This run uses the IHP SG13G2 PDK with a modified .lib file. The gates' delay, capacitance and power values were changed, so the results differ from those of the original IHP SG13G2. The other PDK files (.lef, .gds, wire RC) are unchanged.

`src/rtl/conv_ctrl_pkg.sv`:
```
// Shared types and defaults for the convolution run controller.
// The state encoding is visible to checkers through conv_run_ctrl.state_dbg.
package conv_ctrl_pkg;

  typedef enum logic [3:0] {
    ST_IDLE,
    ST_K_PF,
    ST_K_LOAD,
    ST_SETTLE,
    ST_IF_GO,
    ST_RUN,
    ST_GAP,
    ST_FIN,
    ST_ERR
  } conv_ctrl_state_t;

  localparam int DEF_SETTLE = 100;
  localparam int DEF_GAP    = 100;

  function automatic int max2(input int a, input int b);
    return (a > b) ? a : b;
  endfunction

endpackage

```
`src/rtl/conv_ctrl_beat_cnt.sv`:
```
// Saturating per-kernel beat counter.
// The full output reflects this cycle's increment, so the controller can leave K_LOAD on the last beat.
module conv_ctrl_beat_cnt #(
  parameter int K_BEATS = 27,
  localparam int CW = $clog2(K_BEATS + 1)
) (
  input  logic clk,
  input  logic rst,
  input  logic clr,
  input  logic inc,
  output logic full
);

  logic [CW-1:0] cnt;
  logic [CW-1:0] cnt_base;
  logic [CW-1:0] cnt_nxt;

  // A clear and a beat in the same cycle leave a count of one.
  always_comb begin
    cnt_base = clr ? '0 : cnt;
    cnt_nxt  = cnt_base;
    if (inc && (cnt_base != CW'(K_BEATS))) begin
      cnt_nxt = cnt_base + 1'b1;
    end
  end

  assign full = (cnt_nxt == CW'(K_BEATS));

  always_ff @(posedge clk) begin
    if (rst) begin
      cnt <= '0;
    end else begin
      cnt <= cnt_nxt;
    end
  end

endmodule

```
`src/rtl/conv_run_ctrl.sv`:
```
// Run-level sequencer: kernel prefetch, load tracking, settle, frame start,
// frame completion and inter-iteration gap, with watchdog and abort.
module conv_run_ctrl
  import conv_ctrl_pkg::*;
#(
  parameter int K_NUM         = 3,
  parameter int K_BEATS       = 27,
  parameter int SETTLE_CYCLES = DEF_SETTLE,
  parameter int GAP_CYCLES    = DEF_GAP,
  parameter int ITER_W        = 8,
  parameter int TMO_W         = 24
) (
  input  logic              clk,
  input  logic              rst,
  input  logic              cmd_start,
  input  logic [ITER_W-1:0] cmd_num_iter,
  input  logic              cmd_abort,
  input  logic [K_NUM-1:0]  k_i_valid,
  input  logic              of_done,
  output logic              k_prefetch,
  output logic              if_start,
  output logic              busy,
  output logic              done,
  output logic              err_timeout,
  output logic [ITER_W-1:0] iter_idx,
  output conv_ctrl_state_t  state_dbg
);

  localparam int PH_W = $clog2(max2(SETTLE_CYCLES, GAP_CYCLES) + 1);
  // Expiry is taken on the step into all-ones, so the flag rises 2**TMO_W-1 cycles after entry.
  localparam logic [TMO_W-1:0] WD_LAST = ~TMO_W'(1);

  conv_ctrl_state_t  state, state_nxt;
  logic [K_NUM-1:0]  k_full;
  logic              cnt_clr, cnt_en;
  logic [PH_W-1:0]   ph_cnt;
  logic [TMO_W-1:0]  wd;
  logic [ITER_W-1:0] n_iter;
  logic              settle_end, gap_end, wd_hit, last_iter;

  assign cnt_clr = (state == ST_K_PF);
  assign cnt_en  = (state == ST_K_PF) || (state == ST_K_LOAD);

  for (genvar g = 0; g < K_NUM; g++) begin : g_beat
    conv_ctrl_beat_cnt #(.K_BEATS(K_BEATS)) u_cnt (
      .clk  (clk),
      .rst  (rst),
      .clr  (cnt_clr),
      .inc  (cnt_en & k_i_valid[g]),
      .full (k_full[g])
    );
  end

  assign settle_end = (ph_cnt == PH_W'(SETTLE_CYCLES - 1));
  assign gap_end    = (ph_cnt == PH_W'(GAP_CYCLES - 1));
  assign wd_hit     = (wd == WD_LAST);
  assign last_iter  = (iter_idx == (n_iter - 1'b1));

  always_ff @(posedge clk) begin
    if (rst) begin
      state <= ST_IDLE;
    end else begin
      state <= state_nxt;
    end
  end

  // Abort outranks every other transition, including a coincident of_done or start.
  always_comb begin
    state_nxt = state;
    if (cmd_abort) begin
      state_nxt = ST_IDLE;
    end else begin
      case (state)
        ST_IDLE:   if (cmd_start) state_nxt = (cmd_num_iter == '0) ? ST_FIN : ST_K_PF;
        ST_K_PF:   state_nxt = ST_K_LOAD;
        ST_K_LOAD: if (&k_full) state_nxt = ST_SETTLE;
                   else if (wd_hit) state_nxt = ST_ERR;
        ST_SETTLE: if (settle_end) state_nxt = ST_IF_GO;
        ST_IF_GO:  state_nxt = ST_RUN;
        ST_RUN:    if (of_done) state_nxt = ST_GAP;
                   else if (wd_hit) state_nxt = ST_ERR;
        ST_GAP:    if (gap_end) state_nxt = last_iter ? ST_FIN : ST_K_PF;
        ST_FIN:    state_nxt = ST_IDLE;
        ST_ERR:    state_nxt = ST_ERR;
        default:   state_nxt = ST_IDLE;
      endcase
    end
  end

  always_ff @(posedge clk) begin
    if (rst) begin
      ph_cnt      <= '0;
      wd          <= '0;
      n_iter      <= '0;
      iter_idx    <= '0;
      err_timeout <= 1'b0;
    end else begin
      ph_cnt <= ((state == ST_SETTLE || state == ST_GAP) && state_nxt == state) ?
                ph_cnt + 1'b1 : '0;
      wd     <= (state == ST_K_LOAD || state == ST_RUN) ? wd + 1'b1 : '0;
      if (state == ST_IDLE && cmd_start && !cmd_abort) begin
        n_iter <= cmd_num_iter;
      end
      if (cmd_abort || state == ST_FIN || state == ST_IDLE) begin
        iter_idx <= '0;
      end else if (state == ST_GAP && gap_end && !last_iter) begin
        iter_idx <= iter_idx + 1'b1;
      end
      if (cmd_abort) begin
        err_timeout <= 1'b0;
      end else if (state_nxt == ST_ERR && state != ST_ERR) begin
        err_timeout <= 1'b1;
      end
    end
  end

  // Pulses decode the state register only, so no input reaches them combinationally.
  assign k_prefetch = (state == ST_K_PF);
  assign if_start   = (state == ST_IF_GO);
  assign done       = (state == ST_FIN);
  assign busy       = (state != ST_IDLE);
  assign state_dbg  = state;

endmodule

```
`config.mk`:
```
export PLATFORM = ihp-sg13g2
export DESIGN_NAME = conv_run_ctrl
export DESIGN_NICKNAME = d
export VERILOG_FILES = /design/src/rtl/conv_ctrl_pkg.sv /design/src/rtl/conv_ctrl_beat_cnt.sv /design/src/rtl/conv_run_ctrl.sv
export SDC_FILE = /design/constraint.sdc
export NUM_CORES = 1
export LEC_CHECK = 0
export BUFFER_PORTS_ARGS = -buffer_cell sg13g2_buf_2
export CAP_MARGIN = 0
export CORE_MARGIN = 22
export CORE_UTILIZATION = 45
export CTS_CLUSTER_SIZE = 4
export DETAILED_ROUTE_END_ITERATION = 8
export LIB_FILES = /design/modified/sg13g2_stdcell_typ_1p20V_25C.lib
export PLACE_DENSITY = 0.7
export SLEW_MARGIN = 10
export SYNTH_ARGS = -nofsm -noshare
export SYNTH_HDL_FRONTEND = slang
export SYNTH_SLANG_ARGS = --single-unit
```
`constraint.sdc`:
```
create_clock -name clk -period 2.8 [get_ports clk]
set_clock_uncertainty 0.05 [all_clocks]
set_input_delay 0.14 -clock clk [delete_from_list [all_inputs] [get_ports clk]]
set_output_delay 0.14 -clock clk [all_outputs]
set_load 0.02 [all_outputs]
```
`ihp-sg13g2_excerpts/config.mk`:
```
# From ihp-sg13g2/config.mk (excerpt)
# A value set with ?= is a default, which the design's own settings replace.
export DONT_USE_CELLS += \
sg13g2_lgcp_1 \
sg13g2_sighold \
sg13g2_slgcp_1 \
sg13g2_dfrbp_2
export CORE_MARGIN ?= 17.5
export PLACE_DENSITY ?= 0.65
export MIN_ROUTING_LAYER    ?= Metal2
export MAX_ROUTING_LAYER    ?= Metal5
```
`ihp-sg13g2_excerpts/tech.lef`:
```
# From ihp-sg13g2/lef/sg13g2_tech.lef (excerpt)
LAYER Metal2
  TYPE ROUTING ;
  DIRECTION VERTICAL ;
  PITCH 0.48 ;
  WIDTH 0.20 ;
END Metal2
LAYER Metal3
  TYPE ROUTING ;
  DIRECTION HORIZONTAL ;
  PITCH 0.42 ;
  WIDTH 0.20 ;
END Metal3
LAYER Metal4
  TYPE ROUTING ;
  DIRECTION VERTICAL ;
  PITCH 0.48 ;
  WIDTH 0.20 ;
END Metal4
LAYER Metal5
  TYPE ROUTING ;
  DIRECTION HORIZONTAL ;
  PITCH 0.42 ;
  WIDTH 0.20 ;
END Metal5
# From ihp-sg13g2/lef/sg13g2_stdcell.lef (excerpt)
SITE CoreSite
  CLASS CORE ;
  SIZE 0.48 BY 3.78 ;
END CoreSite
```
`ihp-sg13g2_excerpts/setRC.tcl`:
```
# From ihp-sg13g2/setRC.tcl (excerpt)
# Resistance in kohm and capacitance in pF, per um of wire. Final timing uses extracted values instead.
set_layer_rc -layer Metal2 -resistance 2.53519E-03 -capacitance 1.69121E-04
set_layer_rc -layer Metal3 -resistance 1.54329E-03 -capacitance 1.82832E-04
set_layer_rc -layer Metal4 -resistance 6.31424E-04 -capacitance 1.66454E-04
set_layer_rc -layer Metal5 -resistance 6.84051E-04 -capacitance 8.57431E-05
set_wire_rc -signal -resistance 2.07259E-03 -capacitance 1.73072E-04
set_wire_rc -clock -resistance 2.48603E-03 -capacitance 1.44812E-04
```
`ihp-sg13g2_excerpts/modified/cells.lib`:
```
/* modified .lib: these are not the original PDK's values */
/* Excerpt of the modified library that the flow read. Cells: for some kinds of gate, the type with
   the most instances after synthesis of the first run. It also covers part of the worst setup path
   after layout of the first run. Delay tables are given for some arcs of that path, cut to the rows
   and columns near its slews and loads. Where several tables fit an arc's edges, the slowest sets
   its delay; tables that set no delay on this path are left out. Further tables are examples, with
   their first few index points only. Other cells, attributes and tables are omitted. */
/* /design/modified/sg13g2_stdcell_typ_1p20V_25C.lib (modified) */
library (sg13g2_stdcell_typ_1p20V_25C) {
  delay_model : table_lookup;
  capacitive_load_unit (1,pf);
  leakage_power_unit : "1pW";
  time_unit : "1ns";
  voltage_unit : "1V";
  input_threshold_pct_fall : 50;
  input_threshold_pct_rise : 50;
  nom_voltage : 1.2;
  output_threshold_pct_fall : 50;
  output_threshold_pct_rise : 50;
  slew_lower_threshold_pct_fall : 20;
  slew_lower_threshold_pct_rise : 20;
  slew_upper_threshold_pct_fall : 80;
  slew_upper_threshold_pct_rise : 80;
  power_lut_template (POWER_7x7ds1) {
    variable_1 : input_transition_time;
    variable_2 : total_output_net_capacitance;
  }
  lu_table_template (TIMING_DELAY_7x7ds1) {
    variable_1 : input_net_transition;
    variable_2 : total_output_net_capacitance;
  }
  power_lut_template (passive_POWER_7x1ds1) {
    variable_1 : input_transition_time;
  }
  cell (sg13g2_a21oi_1) {
    area : 9.072;
    cell_leakage_power : 107.608;
    pin (Y) {
      direction : "output";
      function : "!((A1*A2)+B1)";
      max_capacitance : 0.3;
      timing () {
        related_pin : "A1";
        timing_sense : negative_unate;
        timing_type : combinational;
        cell_rise (TIMING_DELAY_7x7ds1) {
          index_1 ("0.0186, 0.0966, 0.174");
          index_2 ("0.001, 0.0234, 0.039");
          values ( \
            "0.068958, 0.262693, 0.395042", \
            "0.106792, 0.310408, 0.44338", \
            "0.127503, 0.350524, 0.485188" \
          );
        }
      }
    }
    pin (A1) {
      direction : "input";
      capacitance : 0.00286322;
    }
    pin (A2) {
      direction : "input";
      capacitance : 0.00289702;
    }
    pin (B1) {
      direction : "input";
      capacitance : 0.00273438;
    }
  }
  cell (sg13g2_and2_1) {
    area : 9.072;
    cell_leakage_power : 152.747;
    pin (X) {
      direction : "output";
      function : "(A*B)";
      max_capacitance : 0.3;
      timing () {
        related_pin : "A";
        timing_sense : positive_unate;
        timing_type : combinational;
        cell_rise (TIMING_DELAY_7x7ds1) {
          index_1 ("0.0186, 0.0966, 0.174");
          index_2 ("0.001, 0.0234, 0.039");
          values ( \
            "0.0596677, 0.121574, 0.160907", \
            "0.0886385, 0.151421, 0.190685", \
            "0.10765, 0.171176, 0.210643" \
          );
        }
      }
    }
    pin (A) {
      direction : "input";
      capacitance : 0.00259341;
    }
    pin (B) {
      direction : "input";
      capacitance : 0.00258684;
    }
  }
  cell (sg13g2_buf_1) {
    area : 7.2576;
    cell_leakage_power : 89.3568;
    pin (X) {
      direction : "output";
      function : "A";
      max_capacitance : 0.3;
      timing () {
        related_pin : "A";
        timing_sense : positive_unate;
        timing_type : combinational;
        cell_rise (TIMING_DELAY_7x7ds1) {
          index_1 ("0.0966, 0.174");
          index_2 ("0.0234, 0.039");
          values ( \
            "0.123859, 0.160086", \
            "0.141747, 0.177905" \
          );
        }
      }
    }
    pin (A) {
      direction : "input";
      capacitance : 0.00187861;
    }
  }
  cell (sg13g2_dfrbpq_1) {
    area : 48.9888;
    cell_leakage_power : 403.308;
    pin (Q) {
      direction : "output";
      function : "IQ";
      max_capacitance : 0.3;
      timing () {
        related_pin : "CLK";
        timing_sense : non_unate;
        timing_type : rising_edge;
        cell_rise (TIMING_DELAY_7x7ds1) {
          index_1 ("0.0186, 0.0966, 0.174");
          index_2 ("0.001, 0.0234, 0.039");
          values ( \
            "0.146933, 0.208263, 0.24898", \
            "0.18225, 0.24412, 0.284946", \
            "0.206379, 0.268135, 0.308951" \
          );
        }
      }
    }
    pin (CLK) {
      direction : "input";
      capacitance : 0.00221574;
      internal_power () {
        rise_power (passive_POWER_7x1ds1) {
          index_1 ("0.0186, 0.0966, 0.174");
          values ( \
            "0.0110468, 0.0106605, 0.0106869" \
          );
        }
      }
    }
    pin (D) {
      direction : "input";
      capacitance : 0.0011357;
    }
    pin (RESET_B) {
      direction : "input";
      capacitance : 0.00406933;
    }
    ff (IQ,IQN) {
      clear : "RESET_B'";
      clocked_on : "CLK";
      next_state : "D";
    }
  }
  cell (sg13g2_inv_1) {
    area : 5.4432;
    cell_leakage_power : 92.6147;
    pin (Y) {
      direction : "output";
      function : "!(A)";
      max_capacitance : 0.3;
      timing () {
        related_pin : "A";
        timing_sense : negative_unate;
        timing_type : combinational;
        cell_rise (TIMING_DELAY_7x7ds1) {
          index_1 ("0.0186, 0.0966");
          index_2 ("0.001, 0.0234");
          values ( \
            "0.0281736, 0.116309", \
            "0.0545718, 0.174509" \
          );
        }
      }
    }
    pin (A) {
      direction : "input";
      capacitance : 0.00240866;
    }
  }
  cell (sg13g2_mux2_1) {
    area : 18.144;
    cell_leakage_power : 310.387;
    pin (X) {
      direction : "output";
      function : "(!S*A0)+(S*A1)";
      max_capacitance : 0.3;
      timing () {
        related_pin : "S";
        timing_sense : negative_unate;
        timing_type : combinational;
        when : "(A0 * !A1)";
        cell_fall (TIMING_DELAY_7x7ds1) {
          index_1 ("0.174, 0.3294");
          index_2 ("0.001, 0.0234");
          values ( \
            "0.284101, 0.380955", \
            "0.32896, 0.425952" \
          );
        }
      }
    }
    pin (A0) {
      direction : "input";
      capacitance : 0.00244688;
    }
    pin (A1) {
      direction : "input";
      capacitance : 0.00253846;
    }
    pin (S) {
      direction : "input";
      capacitance : 0.00444427;
    }
  }
  cell (sg13g2_nand2_1) {
    area : 7.2576;
    cell_leakage_power : 79.6207;
    pin (Y) {
      direction : "output";
      function : "!(A*B)";
      max_capacitance : 0.3;
    }
    pin (A) {
      direction : "input";
      capacitance : 0.00216445;
    }
    pin (B) {
      direction : "input";
      capacitance : 0.00223359;
    }
  }
  cell (sg13g2_nand2b_1) {
    area : 9.072;
    pin (Y) {
      direction : "output";
      function : "!(!A_N*B)";
      max_capacitance : 0.3;
      timing () {
        related_pin : "B";
        timing_sense : negative_unate;
        timing_type : combinational;
        cell_fall (TIMING_DELAY_7x7ds1) {
          index_1 ("0.0966, 0.174");
          index_2 ("0.001, 0.0234");
          values ( \
            "0.0526054, 0.144451", \
            "0.0648663, 0.170995" \
          );
        }
      }
    }
    pin (A_N) {
      direction : "input";
      capacitance : 0.00168163;
    }
    pin (B) {
      direction : "input";
      capacitance : 0.00226903;
    }
  }
  cell (sg13g2_nor2_1) {
    area : 7.2576;
    cell_leakage_power : 108.63;
    pin (Y) {
      direction : "output";
      function : "!(A+B)";
      max_capacitance : 0.3;
      internal_power () {
        related_pin : "B";
        rise_power (POWER_7x7ds1) {
          index_1 ("0.0186, 0.0966");
          index_2 ("0.001, 0.0234, 0.039");
          values ( \
            "0.00208262, 0.00247215, 0.00247449", \
            "0.00200484, 0.002236, 0.00226911" \
          );
        }
      }
    }
    pin (A) {
      direction : "input";
      capacitance : 0.0026758;
    }
    pin (B) {
      direction : "input";
      capacitance : 0.00256877;
    }
  }
  cell (sg13g2_nor3_1) {
    area : 9.072;
    pin (Y) {
      direction : "output";
      function : "!(A+B+C)";
      max_capacitance : 0.3;
      timing () {
        related_pin : "B";
        timing_sense : negative_unate;
        timing_type : combinational;
        cell_rise (TIMING_DELAY_7x7ds1) {
          index_1 ("0.0186, 0.0966, 0.174");
          index_2 ("0.001, 0.0234, 0.039");
          values ( \
            "0.0748952, 0.283673, 0.427275", \
            "0.101307, 0.313839, 0.457827", \
            "0.118044, 0.34139, 0.485463" \
          );
        }
      }
    }
    pin (A) {
      direction : "input";
      capacitance : 0.00264966;
    }
    pin (B) {
      direction : "input";
      capacitance : 0.00265959;
    }
    pin (C) {
      direction : "input";
      capacitance : 0.00255091;
    }
  }
  cell (sg13g2_o21ai_1) {
    area : 9.072;
    cell_leakage_power : 176.03;
    pin (Y) {
      direction : "output";
      function : "!((A1+A2)*B1)";
      max_capacitance : 0.3;
      timing () {
        related_pin : "B1";
        timing_sense : negative_unate;
        timing_type : combinational;
        when : "(!A1 * A2)";
        cell_rise (TIMING_DELAY_7x7ds1) {
          index_1 ("0.0186, 0.0966");
          index_2 ("0.001, 0.0234, 0.039");
          values ( \
            "0.0262113, 0.103863, 0.156151", \
            "0.049992, 0.147256, 0.200681" \
          );
        }
      }
    }
    pin (A1) {
      direction : "input";
      capacitance : 0.00252866;
    }
    pin (A2) {
      direction : "input";
      capacitance : 0.00250545;
    }
    pin (B1) {
      direction : "input";
      capacitance : 0.00240722;
    }
  }
  cell (sg13g2_or2_1) {
    area : 9.072;
    pin (X) {
      direction : "output";
      function : "(A+B)";
      max_capacitance : 0.3;
      timing () {
        related_pin : "B";
        timing_sense : positive_unate;
        timing_type : combinational;
        cell_fall (TIMING_DELAY_7x7ds1) {
          index_1 ("0.0966, 0.174");
          index_2 ("0.001, 0.0234");
          values ( \
            "0.143932, 0.224018", \
            "0.171587, 0.253521" \
          );
        }
      }
    }
    pin (A) {
      direction : "input";
      capacitance : 0.00251812;
    }
    pin (B) {
      direction : "input";
      capacitance : 0.00234306;
    }
  }
  cell (sg13g2_or3_1) {
    area : 12.7008;
    cell_leakage_power : 173.131;
    pin (X) {
      direction : "output";
      function : "(A+B+C)";
      max_capacitance : 0.3;
    }
    pin (A) {
      direction : "input";
      capacitance : 0.00264611;
    }
    pin (B) {
      direction : "input";
      capacitance : 0.00257818;
    }
    pin (C) {
      direction : "input";
      capacitance : 0.00245114;
    }
  }
  cell (sg13g2_tiehi) {
    area : 7.2576;
    cell_leakage_power : 71.4213;
    pin (L_HI) {
      direction : "output";
      function : "1";
    }
  }
  cell (sg13g2_xnor2_1) {
    area : 14.5152;
    cell_leakage_power : 196.715;
    pin (Y) {
      direction : "output";
      function : "!(A^B)";
      max_capacitance : 0.3;
      timing () {
        related_pin : "A";
        timing_sense : non_unate;
        timing_type : combinational;
        cell_rise (TIMING_DELAY_7x7ds1) {
          index_1 ("0.0186, 0.0966, 0.174");
          index_2 ("0.001, 0.0234, 0.039");
          values ( \
            "0.0522203, 0.178958, 0.265293", \
            "0.0786603, 0.20984, 0.296524", \
            "0.0950853, 0.236512, 0.323945" \
          );
        }
      }
      internal_power () {
        related_pin : "B";
        rise_power (POWER_7x7ds1) {
          index_1 ("0.0186, 0.0966");
          index_2 ("0.001, 0.0234");
          values ( \
            "0.0107388, 0.0106942", \
            "0.0102836, 0.0104964" \
          );
        }
      }
    }
    pin (A) {
      direction : "input";
      capacitance : 0.00562179;
    }
    pin (B) {
      direction : "input";
      capacitance : 0.00508831;
    }
  }
}
```
(results with the modified .lib)
# After elaboration in Yosys (flattened, before gate mapping)
# Index checks and enable logic that the tools add are counted.
[classes] n_addsub=7 eq_ne=20 bitwise=5 n_mux=16 n_reduce_logical=24
[ops] op="$pmux W4 S8" n=1
[ops] op="$mux W5" n=6
[ops] op="$mux W4" n=7
[ops] op="$add A24 B1 Y24 const B" n=1
[ops] op="$eq A24 B24 Y1 const B" n=1
[ops] op="$eq A4 B3 Y1 const B" n=4
[ops] op="$add A5 B1 Y5 const B" n=3
[ops] op="$eq A5 B5 Y1 const B" n=3
[ops] op="$ne A5 B5 Y1 const B" n=3
[ops] op="$logic_and A1 B1 Y1" n=9
[ops] op="$add A8 B1 Y8 const B" n=1
[ops] op="$eq A4 B2 Y1 const B" n=2
[ops] op="$eq A4 B4 Y1 const B" n=2
[ops] op="$eq A8 B8 Y1" n=1
[ops] op="$logic_not A8 Y1" n=1
[ops] op="$reduce_or A2 Y1" n=4
[ops] op="$sub A8 B1 Y8 const B" n=1
[ops] op="$add A7 B1 Y7 const B" n=1
[ops] op="$eq A7 B7 Y1 const B" n=1
[ops] op="$mux W3" n=2
[ops] op="$logic_or A1 B1 Y1" n=5
[ops] op="$eq A4 B1 Y1 const B" n=1
[ops] op="$eq A4 B4 Y1" n=1
[ops] op="$logic_not A4 Y1" n=1
[ops] op="other kinds (6)" n=10
[totals] input_bits=16 ff_bits=67 out_inout_bits=17 wordCells=81

# Logic depth before layout (Yosys ltp)
# Gate-level depths: netlist of the first run.
[logic_depth] ltp_word=14 depth_mapped=10 mapped_depth_nobuf=7

# Cells and area by module
# From an unflattened synthesis of the first run, not the netlist that was laid out.
[hier_totals] hier_cells=422 area_unflattened_um2=7019.9
[modules_own_cells] mod="conv_run_ctrl" area_per_inst_um2=5512.1 n_inst=1 cells_each=326 seq_area_each_um2=2547.4
[modules_own_cells] mod="conv_ctrl_beat_cnt" area_per_inst_um2=502.6 n_inst=3 cells_each=32 seq_area_each_um2=244.9

# Worst setup path after synthesis of the first run
# Ideal clock, no wire load.
[synth_path] path_kind="flip-flop to flip-flop" from="register state[2] (netlist: state_dbg[2])" to="register state[0] (netlist: state_dbg[0])" n_path_buf=2 setup_ns=0.119 arrival_time_ns=1.436 t_required_ns=2.631 path_slack_ns=1.195 path_stages_with_launch=10 period_less_slack_ns=1.605 path_cell_list="dfrbpq_1 buf_1 or2_1 buf_2 nor3_1 mux2_1 nor4_1 nand4_1 or2_1 o21ai_1"
[synth_via] elab_chain_cells=10 elab_cells_between_ends=34 classes_between="add/sub: 3; eq/ne: 13; mux: 9; bitwise: 3; reduce/logical: 6"
[synth_rtl] item="from (decl)" line="conv_run_ctrl.sv:33" rtl="conv_ctrl_state_t state, state_nxt;"
[synth_rtl] item="from (signal assigned)" line="conv_run_ctrl.sv:63" rtl="state <= state_nxt;"
[synth_rtl] item="parallel branches: the longest is 8 deep, another holds $add A5 B1 Y5"
[synth_rtl] item="$pmux W4 S8 (*)" line="conv_run_ctrl.sv:73" rtl="case (state)"
[synth_rtl] item="$mux W4 (*)" line="conv_run_ctrl.sv:70" rtl="if (cmd_abort) begin"
# Every way passes the cells marked *.
# A chain may end at the register's enable or synchronous reset.

# Worst setup path after layout of the first run
[layout_path] from="register state[1] (netlist: state_dbg[1])" to="register state[0] (netlist: state_dbg[0])"
# Same word-level chain as after synthesis.

# Use of the excerpt's cells after synthesis of the first run
[synth_cells_by_type] lib_cell="nor2_1" n=69 area_um2=500.8
[synth_cells_by_type] lib_cell="dfrbpq_1" n=67 area_um2=3282.2
[synth_cells_by_type] lib_cell="nand2_1" n=34 area_um2=246.8
[synth_cells_by_type] lib_cell="xnor2_1" n=29 area_um2=420.9
[synth_cells_by_type] lib_cell="buf_1" n=27 area_um2=196.0
[synth_cells_by_type] lib_cell="o21ai_1" n=23 area_um2=208.7
[synth_cells_by_type] lib_cell="nor3_1" n=21 area_um2=190.5
[synth_cells_by_type] lib_cell="inv_1" n=18 area_um2=98.0
[synth_cells_by_type] lib_cell="nand2b_1" n=16 area_um2=145.2
[synth_cells_by_type] lib_cell="mux2_1" n=15 area_um2=272.2
[synth_cells_by_type] lib_cell="a21oi_1" n=10 area_um2=90.7
[synth_cells_by_type] lib_cell="and2_1" n=9 area_um2=81.6
[synth_cells_by_type] lib_cell="or3_1" n=6 area_um2=76.2
[synth_cells_by_type] lib_cell="or2_1" n=5 area_um2=45.4
[synth_cells_by_type] lib_cell="tiehi" n=1 area_um2=7.3
[synth_cells_by_type] lib_cell="types not in the excerpt (16)" n=136 area_um2=1558.5
[synth_cells_by_type] lib_cell="total" n=486 area_um2=7420.8

# Cell delays on the worst setup path of the routed design of the first run
# Loads are pin plus wire capacitance. Wire resistance can move a delay away from a plain table lookup.
[layout_path_start] path_kind="flip-flop to flip-flop" launch_clock_arrival_ns=0.2545
[layout_path_arcs] lib_cell="dfrbpq_1" arc="CLK to Q" edge_in_out="rise to rise" wire_delay_in_ns=0.0000 input_slew_ns=0.0250 fanout=8 load_cap_pF=0.0295 arc_delay_ns=0.2269
[layout_path_arcs] lib_cell="buf_1" arc="A to X" edge_in_out="rise to rise" wire_delay_in_ns=0.0004 input_slew_ns=0.1178 fanout=8 load_cap_pF=0.0339 arc_delay_ns=0.1528
[layout_path_arcs] lib_cell="nand2b_1" arc="B to Y" edge_in_out="rise to fall" wire_delay_in_ns=0.0000 input_slew_ns=0.1194 fanout=4 load_cap_pF=0.0138 arc_delay_ns=0.1110
[layout_path_arcs] lib_cell="nor3_1" arc="B to Y" edge_in_out="fall to rise" wire_delay_in_ns=0.0001 input_slew_ns=0.0854 fanout=3 load_cap_pF=0.0137 arc_delay_ns=0.2180
[layout_path_arcs] lib_cell="mux2_1" arc="S to X" edge_in_out="rise to fall" wire_delay_in_ns=0.0001 input_slew_ns=0.2157 fanout=2 load_cap_pF=0.0070 arc_delay_ns=0.3219
[layout_path_arcs] lib_cell="nor4_1" arc="D to Y" edge_in_out="fall to rise" wire_delay_in_ns=0.0000 input_slew_ns=0.0663 fanout=2 load_cap_pF=0.0084 arc_delay_ns=0.1844
[layout_path_arcs] lib_cell="nand4_1" arc="D to Y" edge_in_out="rise to fall" wire_delay_in_ns=0.0001 input_slew_ns=0.2078 fanout=3 load_cap_pF=0.0131 arc_delay_ns=0.2018
[layout_path_arcs] lib_cell="or2_1" arc="B to X" edge_in_out="fall to fall" wire_delay_in_ns=0.0002 input_slew_ns=0.1680 fanout=1 load_cap_pF=0.0038 arc_delay_ns=0.1797
[layout_path_arcs] lib_cell="o21ai_1" arc="B1 to Y" edge_in_out="fall to rise" wire_delay_in_ns=0.0000 input_slew_ns=0.0413 fanout=1 load_cap_pF=0.0034 arc_delay_ns=0.0419
[layout_capture] arrival_time_ns=1.8940 t_required_ns=2.8791 path_slack_ns=0.9851

(results with the modified .lib)
==> results of run 1 <==
cells in the final DEF, fill, tap and decap left out:
cell	Yosys	final
or4_1	2	2
or3_1	6	6
buf_1	27	13
nand2b_1	16	16
or2_1	5	5
mux2_1	15	15
and2_1	9	9
nor2_2	3	3
a21oi_1	10	10
nand2_1	34	34
o21ai_1	23	23
a21o_1	1	1
nor4_2	2	2
buf_4	2	1
and3_1	1	1
nor2b_1	18	18
dfrbpq_1	67	67
nor4_1	19	19
xor2_1	23	23
nand3b_1	14	14
xnor2_1	29	29
nor3_1	21	21
nor3_2	1	1
a221oi_1	2	2
inv_1	18	31
nand4_1	18	18
nand3_1	24	24
nor2_1	69	69
buf_2	4	32
a22oi_1	2	2
buf_8	0	16
tiehi	1	67
cells by family (layout without fill, tap and decap cells):
family | Yosys count | count (layout) | share of synthesized area (%)
simple gates | 262 | 262 | 32.1
flops | 67 | 67 | 44.2
xor+xnor | 52 | 52 | 10.2
buf+inv | 51 | 93 | 4.84
compound gates | 38 | 38 | 4.89
mux | 15 | 15 | 3.67
other cells | 1 | 67 | 0.0978
area by class of cell:
cell class	instances	share of cell area (%)
clock buffer	17	4.62
clock inverter	13	0.834
inverter	18	1.15
multi-input combinational	367	44.5
sequential	67	38.7
tie	67	5.73
timing repair buffer	45	4.53
through the flow:
stage / cell area (sq um) / hold slack, ns / instances / worst slack (ns) / utilization [%]
after floorplan: 7900 / 0.228 / 552 / 1.19 / -
after global placement: 8020 / 0.239 / 564 / 1.09 / 50.2
after detailed placement: 8020 / 0.250 / 564 / 1.04 / 50.2
after CTS: 8490 / 0.0779 / 594 / 1.03 / 53.1
after global routing: 8490 / 0.0800 / 594 / 0.868 / 53.1
final: 8490 / 0.0793 / 594 / 0.985 / 53.1
cells in the mapped netlist:
master	instances	area [sq um]
nor2_1	69	501
or2_1	5	45.4
nor3_1	21	191
xnor2_1	29	421
nor4_2	2	43.5
a21oi_1	10	90.7
buf_2	4	36.3
buf_1	27	196
nor2_2	3	32.7
or4_1	2	29.0
nor3_2	1	16.3
tiehi	1	7.26
nor4_1	19	207
a221oi_1	2	29.0
o21ai_1	23	209
and3_1	1	12.7
and2_1	9	81.6
dfrbpq_1	67	3280
a21o_1	1	12.7
mux2_1	15	272
inv_1	18	98.0
nand4_1	18	196
a22oi_1	2	21.7
nand2b_1	16	145
nor2b_1	18	163
nand2_1	34	247
xor2_1	23	334
nand3_1	24	218
buf_4	2	29.0
or3_1	6	76.2
nand3b_1	14	178
critical path: stages (launching register included):
cell      delay [ns]
dfrbpq_1        0.23
buf_1           0.15
nand2b_1        0.11
nor3_1          0.22
mux2_1          0.32
nor4_1          0.18
nand4_1         0.20
or2_1           0.18
o21ai_1         0.04
metal layers:
metal | global-route usage [%] | part of all wire, %
Metal2 | 16.7 | 55
Metal5 | 0 | 0
Metal4 | 0 | 2.2
Metal3 | 9.55 | 43
state kept, by name, indices dropped and copies added, names as in the netlist:
| signal | flops |
|---|---|
| iter_idx | 8 |
| ph_cnt | 7 |
| wd | 24 |
| state_dbg | 4 |
| g_beat.u_cnt.cnt | 15 |
| n_iter | 8 |
| err_timeout | 1 |
power groups by stage:
stage	Sequential, W	Clock (W)	Combinational, W
after floorplan	0.00132	0	0.0000725
after global placement	0.00132	0	0.0000893
after detailed placement	0.00132	0	0.0000905
after CTS	0.00131	0.000892	0.0000912
after global routing	0.00131	0.000933	0.000102
final	0.00131	0.000881	0.0000924
path summary, 6_finish.rpt:
kind | startpoint | slack, ns | to
max | state_dbg[1]$_SDFF_PP0_ | 0.99 | state_dbg[0]$_SDFF_PP0_
min | rst | 0.08 | ph_cnt[0]$_SDFF_PP0_
max reg2reg | state_dbg[1]$_SDFF_PP0_ | 0.99 | state_dbg[0]$_SDFF_PP0_
min reg2reg | wd[15]$_SDFF_PP0_ | 0.26 | wd[15]$_SDFF_PP0_
==> summary.txt, run 1 <==
Worst setup path
  • CP Class: reg -> reg
  • Worst R2R Path Depth: 8
  • Worst Path Arrival: 1.89 ns
  • Critical path capture point type: flop
  • CP max FO: 8
  • CP Data Required Time: 2.88 ns
  • Critical path launch point type: flop

Layout
  • Seq. cell area: 3280 sq um
  • Fillers: 915
  • # diodes: 0
  • Layout area overhead: 14.4%
  • Fraction of layout cells with a size suffix above 1: 9.26%
  • Area of the multi-input gates: 3770 sq um
  • # nets final: 599

Power and ir drop
  • Logic pwr share: 4.0%
  • PwrDens: 270 nW/um^2
  • Clk pwr share: 38.5%
  • Worst ir drop on vdd: 4140 uV
  • Switching share of total power: 13.3%
  • Design Power: 0.00229 W
  • Seq pwr share: 57.5%
  • P_leak: 591 nW
  • Cell internal pwr: 0.00198 W
  • NetSw: 0.000305 W

Detailed routing
  • DR DRC count: 0
  • Metal3 WL post-DR: 5560 um
  • Metal2 Wirelength: 7240 um
  • Total vias in the final route: 3418
  • Final ANT Viol Nets: 0
  • Routed wl Metal4: 282 um
  • WL final: 13100 um
  • Initial DRT Pass Iterations: 5
  • First-iteration detailed-routing DRC count: 182
  • Drt wl/cell: 22.0 um
  • Vias/cell: 5.75

Timing
  • Slew headroom: 83.7%
  • Unrepaired setup endpoints after global routing: no
  • Crit share post-route: 64.8%
  • Final hold violation count: 0
  • Setup violators final: 0
  • Slew Viols, Final: 0
  • Final min period: 1.81 ns
  • Worst slew pin tran: 0.408 ns
  • Max-fanout violation count: 1
  • Peak Freq: 0.551 GHz
  • TNS Setup: 0 ns

Floorplan
  • Initial Utilization: 46.4%
  • Die X: 172 um
  • Core area: 16000 sq um
  • Vert. Die Dim: 172 um
  • Well-Tap Cells: 0
  • # IOs: 33
  • Die Area: 29700 sq um
  • # rows: 33

CTS
  • Post-CTS Hold Fix Bufs: 0
  • Number of H-tree levels: 4
  • Setup bufs post-CTS: 0
  • Clk Latency, worst-skew pair: 0.26 ns
  • CTS Buf Count: 17
  • CTS clk-pin slew, worst paths: 0.03 ns
  • CTS tree: built
  • Post-cts sizing count: 0
  • Clock Root Buffer: buf_4
  • CTS Sinks: 67
  • CTS max path bufs: 2

Global routing
  • Total Routing Usage GR: 6.34%
  • Vias in the first global route: 3493
  • GR Overflow Total: 0
  • Largest net degree at the start of global routing: 17
  • Initial antenna violation count: 0
  • First-pass GRT wire length: 21300 um

Placed design
  • Post-DP HPWL: 9940 um
  • GP Congestion: 0.485
  • # port buffers: 32

Synth
  • Avg Synthesized Cell Area: 15.3 sq um
  • Unique masters post-synth: 31
  • Post-Syn Area: 7420 sq um
  • #FFs+latches synth: 67
  • Post-Syn Instances: 486
  • Sequential area share after synthesis: 44.2%
  • Synth warn: 1

Hold path
  • Hold Crit Class: in -> reg
  • Worst hold path depth: 4

Job
  • Max_cap viols: 0

Run status
  • Status: finished, violations left
  • Failing checks: fanout limit
Note: power is estimated with default switching activity, not from simulation.
==> inputs of run 2 (changes only) <==
clock period = 1.7 ns   (was 2.8 ns; I/O delays follow)
(results with the modified .lib)
==> summary.txt, run 2 (synthesized netlist as in run 1, its figures left out) <==
Run status
  • Status: finished, violations left (unchanged)
  • Failing checks: fanout limit (unchanged)

Power and ir drop
  • PwrDens: 435 nW/um^2 (was 270 nW/um^2)
  • Worst ir drop on vdd: 4620 uV (was 4140 uV)
  • P_leak: 569 nW (was 591 nW)

CTS
  • CTS Buf Count: 17 (unchanged)
  • CTS tree: built (unchanged)
  • CTS clk-pin slew, worst paths: 0.03 ns (about the same)
  • Clk Latency, worst-skew pair: 0.25 ns (was 0.26 ns)
  • Clock Root Buffer: buf_4 (unchanged)
  • Number of H-tree levels: 4 (unchanged)
  • CTS Sinks: 67 (unchanged)
  • CTS max path bufs: 2 (unchanged)

Detailed routing
  • DR DRC count: 0 (unchanged)
  • WL final: 13200 um (was 13100 um)
  • Vias/cell: 5.75 (about the same)
  • First-iteration detailed-routing DRC count: 190 (was 182)
  • Final ANT Viol Nets: 0 (unchanged)
  • Total vias in the final route: 3548 (was 3418)
  • Initial DRT Pass Iterations: 4 (was 5)
  • Drt wl/cell: 21.5 um (was 22.0 um)

Timing
  • Final hold slack: 0.0572 ns (was 0.0793 ns)
  • Crit share post-route: 95.7% (was 64.8%)
  • TNS Setup: 0 ns (unchanged)
  • Setup violators final: 0 (unchanged)
  • Max-fanout violation count: 1 (unchanged)
  • Final min period: 1.63 ns (was 1.81 ns)
  • Slew Viols, Final: 0 (unchanged)
  • Peak Freq: 0.615 GHz (was 0.551 GHz)
  • Slew headroom: 84.6% (was 83.7%)
  • Final hold violation count: 0 (unchanged)
  • Worst slew pin tran: 0.387 ns (was 0.408 ns)

Global routing
  • GR Overflow Total: 0 (unchanged)
  • Vias in the first global route: 3580 (was 3493)
  • Largest net degree at the start of global routing: 17 (unchanged)
  • Initial antenna violation count: 0 (unchanged)
  • First-pass GRT wire length: 21800 um (was 21300 um)
  • Total Routing Usage GR: 6.48% (was 6.34%)

Floorplan
  • Core area: 16000 sq um (unchanged)
  • Die X: 172 um (unchanged)
  • Vert. Die Dim: 172 um (unchanged)
  • Initial Utilization: 46.4% (unchanged)
  • # rows: 33 (unchanged)
  • Well-Tap Cells: 0 (unchanged)
  • # IOs: 33 (unchanged)
  • Die Area: 29700 sq um (unchanged)

Layout
  • Commonest non-fill, non-tap cell in the layout: nor2_1 (unchanged)
  • Max reg flops: 24 (unchanged)
  • Fillers: 950 (was 915)
  • Fin util: 54.3% (was 53.1%)
  • Biggest register: wd (unchanged)
  • # nets final: 622 (was 599)
  • # diodes: 0 (unchanged)
  • Final Non-Filler Cells: 617 (was 594)
  • Biggest regs: wd x24, g_beat.u_cnt.cnt x15 (unchanged)
  • Most frequent cells in the layout: nor2_1 (69), dfrbpq_1 (67), tiehi (67) (unchanged)
  • Layout area overhead: 17.0% (was 14.4%)
  • Fraction of layout cells with a size suffix above 1: 9.89% (was 9.26%)

Placed design
  • Placed insts: 583 (was 564)
  • Post-DP HPWL: 10300 um (was 9940 um)
  • # port buffers: 32 (unchanged)
  • GP Congestion: 0.486 (was 0.485)

Hold path
  • Worst hold path depth: 5 (was 4)
  • Hold Crit Class: in -> reg (unchanged)

Worst setup path
  • Critical path capture point type: flop (unchanged)
  • CP Data Required Time: 1.79 ns (was 2.88 ns)
  • Worst R2R Path Depth: 8 (unchanged)
  • Critical path launch point type: flop (unchanged)
  • CP max FO: 7 (was 8)
  • CP Class: reg -> reg (unchanged)
  • Worst Path Arrival: 1.71 ns (was 1.89 ns)

Job
  • Max_cap viols: 0 (unchanged)
[run 2: path summary, 6_finish.rpt]
kind / start / slack [ns] / end
min: k_i_valid[1] / 0.06 / g_beat[1].u_cnt.cnt[4]$_SDFF_PP0_
min reg2reg: wd[13]$_SDFF_PP0_ / 0.25 / wd[13]$_SDFF_PP0_
max reg2reg: n_iter[0]$_SDFFE_PP0P_ / 0.07 / iter_idx[7]$_SDFFE_PP0P_
max: n_iter[0]$_SDFFE_PP0P_ / 0.07 / iter_idx[7]$_SDFFE_PP0P_
[run 2: cell type report]
class | count | area (sq um) | area share [%]
tie | 67 | 486 | 5.60
inverter | 18 | 98.0 | 1.13
clock inverter | 13 | 70.8 | 0.815
timing repair buffer | 68 | 557 | 6.42
clock buffer | 17 | 392 | 4.52
multi-input combinational | 367 | 3790 | 43.7
sequential | 67 | 3280 | 37.8
[run 2: where the power goes]
part           internal (W)  switching [W]  total, W
sequential          0.00215      0.0000103   0.00216
combinational     0.0000873      0.0000764  0.000164
clock               0.00103       0.000414   0.00145
total               0.00327       0.000501   0.00377
[run 2: what timing repair did]
action	CTS	global route
hold buffers	0	0
setup buffers	0	4
hold endpoints to repair	0	0
resized for setup	0	3
setup endpoints to repair	0	17
[run 2: stage by stage]
step / setup WS [ns] / power, W / area [sq um]
after floorplan: 0.0946 / 0.00230 / 7900
after global placement: 0.113 / 0.00233 / 8160
after detailed placement: 0.0776 / 0.00234 / 8160
after CTS: 0.0662 / 0.00379 / 8630
after global routing: -0.00360 / 0.00388 / 8680
final: 0.0727 / 0.00377 / 8680
[run 2: critical path, cell delays in order, from the launching register on]
cell      delay [ns]
dfrbpq_1        0.21
or4_1           0.29
or3_1           0.18
mux2_1          0.23
nor4_2          0.06
buf_2           0.10
nor4_1          0.21
xnor2_1         0.14
nor2_2          0.04
[run 2: per-layer routing]
| layer | global-route usage, % | vias to the layer above | share of wire, % | routed length, um |
|---|---|---|---|---|
| Metal2 | 17.0 | 1568 | 54 | 7100 |
| Metal3 | 9.82 | 102 | 42 | 5570 |
| Metal4 | 0 | 0 | 4.4 | 579 |
| Metal1 | - | 1878 | - | - |
| Metal5 | 0 | - | 0 | 0 |
==> inputs of run 3 (changes only) <==
PLACE_DENSITY = 0.72   (was 0.7)
clock period = 1.35 ns   (was 1.7 ns; I/O delays follow)
(results with the modified .lib)
==> summary.txt, run 3 (synthesized netlist as in run 1, its figures left out) <==
Run status
  • Status: finished, violations left (unchanged)
  • Failing checks: fanout limit, setup timing (was fanout limit)

Detailed routing
  • DR DRC count: 0 (unchanged)
  • WL final: 14100 um (was 13200 um)
  • Initial DRT Pass Iterations: 4 (unchanged)
  • Vias/cell: 5.52 (was 5.75)
  • Drt wl/cell: 20.2 um (was 21.5 um)
  • First-iteration detailed-routing DRC count: 238 (was 190)
  • Final ANT Viol Nets: 0 (unchanged)
  • Total vias in the final route: 3876 (was 3548)

CTS
  • CTS clk-pin slew, worst paths: 0.02 ns (was 0.03 ns)
  • Clock Root Buffer: buf_4 (unchanged)
  • CTS max path bufs: 2 (unchanged)
  • CTS Buf Count: 17 (unchanged)
  • Number of H-tree levels: 4 (unchanged)
  • CTS Sinks: 67 (unchanged)
  • CTS tree: built (unchanged)
  • Clk Latency, worst-skew pair: 0.25 ns (about the same)

Layout
  • Layout area overhead: 28.8% (was 17.0%)
  • Area of the multi-input gates: 3910 sq um (was 3790 sq um)
  • Fin util: 59.8% (was 54.3%)
  • Fraction of layout cells with a size suffix above 1: 14.5% (was 9.89%)
  • Fillers: 860 (was 950)
  • Design Area, Final: 9560 sq um (was 8680 sq um)
  • # nets final: 707 (was 622)
  • Biggest regs: wd x24, g_beat.u_cnt.cnt x15 (unchanged)
  • Max reg flops: 24 (unchanged)
  • # diodes: 0 (unchanged)
  • Most frequent cells in the layout: buf_1 (96), nor2_1 (67), tiehi (67) (was nor2_1 (69), dfrbpq_1 (67), tiehi (67))
  • Seq. cell area: 3290 sq um (was 3280 sq um)
  • Biggest register: wd (unchanged)
  • Commonest non-fill, non-tap cell in the layout: buf_1 (was nor2_1)

Floorplan
  • # rows: 33 (unchanged)
  • Die Area: 29700 sq um (unchanged)
  • Initial Utilization: 46.4% (unchanged)
  • # IOs: 33 (unchanged)
  • Core area: 16000 sq um (unchanged)
  • Vert. Die Dim: 172 um (unchanged)
  • Die X: 172 um (unchanged)
  • Well-Tap Cells: 0 (unchanged)

Power and ir drop
  • Worst ir drop on vdd: 8320 uV (was 4620 uV)
  • P_leak: 520 nW (was 569 nW)
  • PwrDens: 500 nW/um^2 (was 435 nW/um^2)
  • Design Power: 0.00477 W (was 0.00377 W)

Placed design
  • DP Area: 8750 sq um (was 8160 sq um)
  • # port buffers: 32 (unchanged)
  • Post-DP HPWL: 10800 um (was 10300 um)
  • GP Congestion: 0.489 (was 0.486)
  • Setup WS pre-CTS: -0.253 ns (was 0.0776 ns)

Global routing
  • Initial antenna violation count: 0 (unchanged)
  • First-pass GRT wire length: 23000 um (was 21800 um)
  • GR Overflow Total: 0 (unchanged)
  • Largest net degree at the start of global routing: 17 (unchanged)
  • Total Routing Usage GR: 6.72% (was 6.48%)
  • Vias in the first global route: 3842 (was 3580)
  • GR Util Metal4: 0% (unchanged)
  • Metal3 usage: 9.89% (was 9.82%)
  • GR peak layer: Metal2 (unchanged)
  • Routing usage on Metal2: 18.0% (was 17.0%)

Hold path
  • Hold Crit Class: in -> reg (unchanged)

Timing
  • Peak Freq: 0.644 GHz (was 0.615 GHz)
  • Final min period: 1.55 ns (was 1.63 ns)
  • Max-fanout violation count: 1 (unchanged)
  • Unrepaired setup endpoints after global routing: yes
  • Final WS setup: -0.202 ns (was 0.0727 ns)
  • Slew headroom: 90.5% (was 84.6%)
  • Setup violators final: 20 (was 0)
  • Final hold slack: 0.0636 ns (was 0.0572 ns)
  • Final hold violation count: 0 (unchanged)
  • Crit share post-route: 115% (was 95.7%)
  • Worst slew pin tran: 0.237 ns (was 0.387 ns)
  • Slew Viols, Final: 0 (unchanged)

Job
  • Max_cap viols: 0 (unchanged)

Worst setup path
  • CP Data Required Time: 1.43 ns (was 1.79 ns)
  • R2r setup slk: -0.20 ns (was 0.07 ns)
  • CP max FO: 7 (unchanged)
  • CP Class: reg -> reg (unchanged)
  • Worst Path Arrival: 1.63 ns (was 1.71 ns)
  • Critical path launch point type: flop (unchanged)
  • Critical path capture point type: flop (unchanged)
==> run 3: cell types whose count changed in the layout (fill, tap and decap cells not counted), moves of 5 or more <==
cell    previous run  this run
nor3_2             1         8
nor4_1            18        13
nor4_2             3         8
buf_2             35        47
buf_4              1         6
buf_1             33        96
nor3_1            21        14
==> run 3: power breakdown <==
part           internal, W  switching (W)  total, W
registers          0.00271     0.00000816   0.00272
clock network      0.00130       0.000508   0.00181
logic             0.000137       0.000109  0.000245
==> run 3: stage by stage <==
stage	std cells	setup TNS (ns)
floorplan	552	-1.19
global placement	658	-1.93
detailed placement	658	-3.13
CTS	697	-2.37
global route	702	-4.78
finish	702	-3.10
==> run 3: worst paths after layout <==
kind	end	from	depth (start not counted)
max	ph_cnt[6]$_SDFF_PP0_	n_iter[3]$_SDFFE_PP0P_	11
min	ph_cnt[1]$_SDFF_PP0_	cmd_abort	4
max reg2reg	ph_cnt[6]$_SDFF_PP0_	n_iter[3]$_SDFFE_PP0P_	11
min reg2reg	wd[13]$_SDFF_PP0_	wd[13]$_SDFF_PP0_	2
==> run 3: cell type report <==
class | count | area share (%)
multi-input combinational | 367 | 41.0
sequential | 67 | 34.4
timing repair buffer | 153 | 13.7
tie | 67 | 5.09
clock buffer | 17 | 4.10
inverter | 18 | 1.03
clock inverter | 13 | 0.740
==> run 3: timing repair <==
item	in CTS	in global routing
pin swaps	18	10
gates resized for setup	21	21
setup buffers	10	6
setup endpoints to repair	28	33
hold buffers	1	0
hold endpoints to repair	1	0
==> run 3: critical path, cell delays in order, from the launching register on <==
cell and delay (ns):
dfrbpq_2 0.17, buf_1 0.06, nor4_2 0.20, xnor2_1 0.13, a221oi_1 0.13, buf_1 0.09
buf_1 0.06, or3_1 0.17, o21ai_1 0.12, nand2b_1 0.09, buf_8 0.08, o21ai_1 0.07
==> run 3: metal layers <==
metal   wire length, um  vias up  share of wire (%)
Metal3             5750       96                 41
Metal2             7870     1726                 56
Metal5               12        -              0.085
Metal1                -     2051                  -
Metal4              508        3                3.6
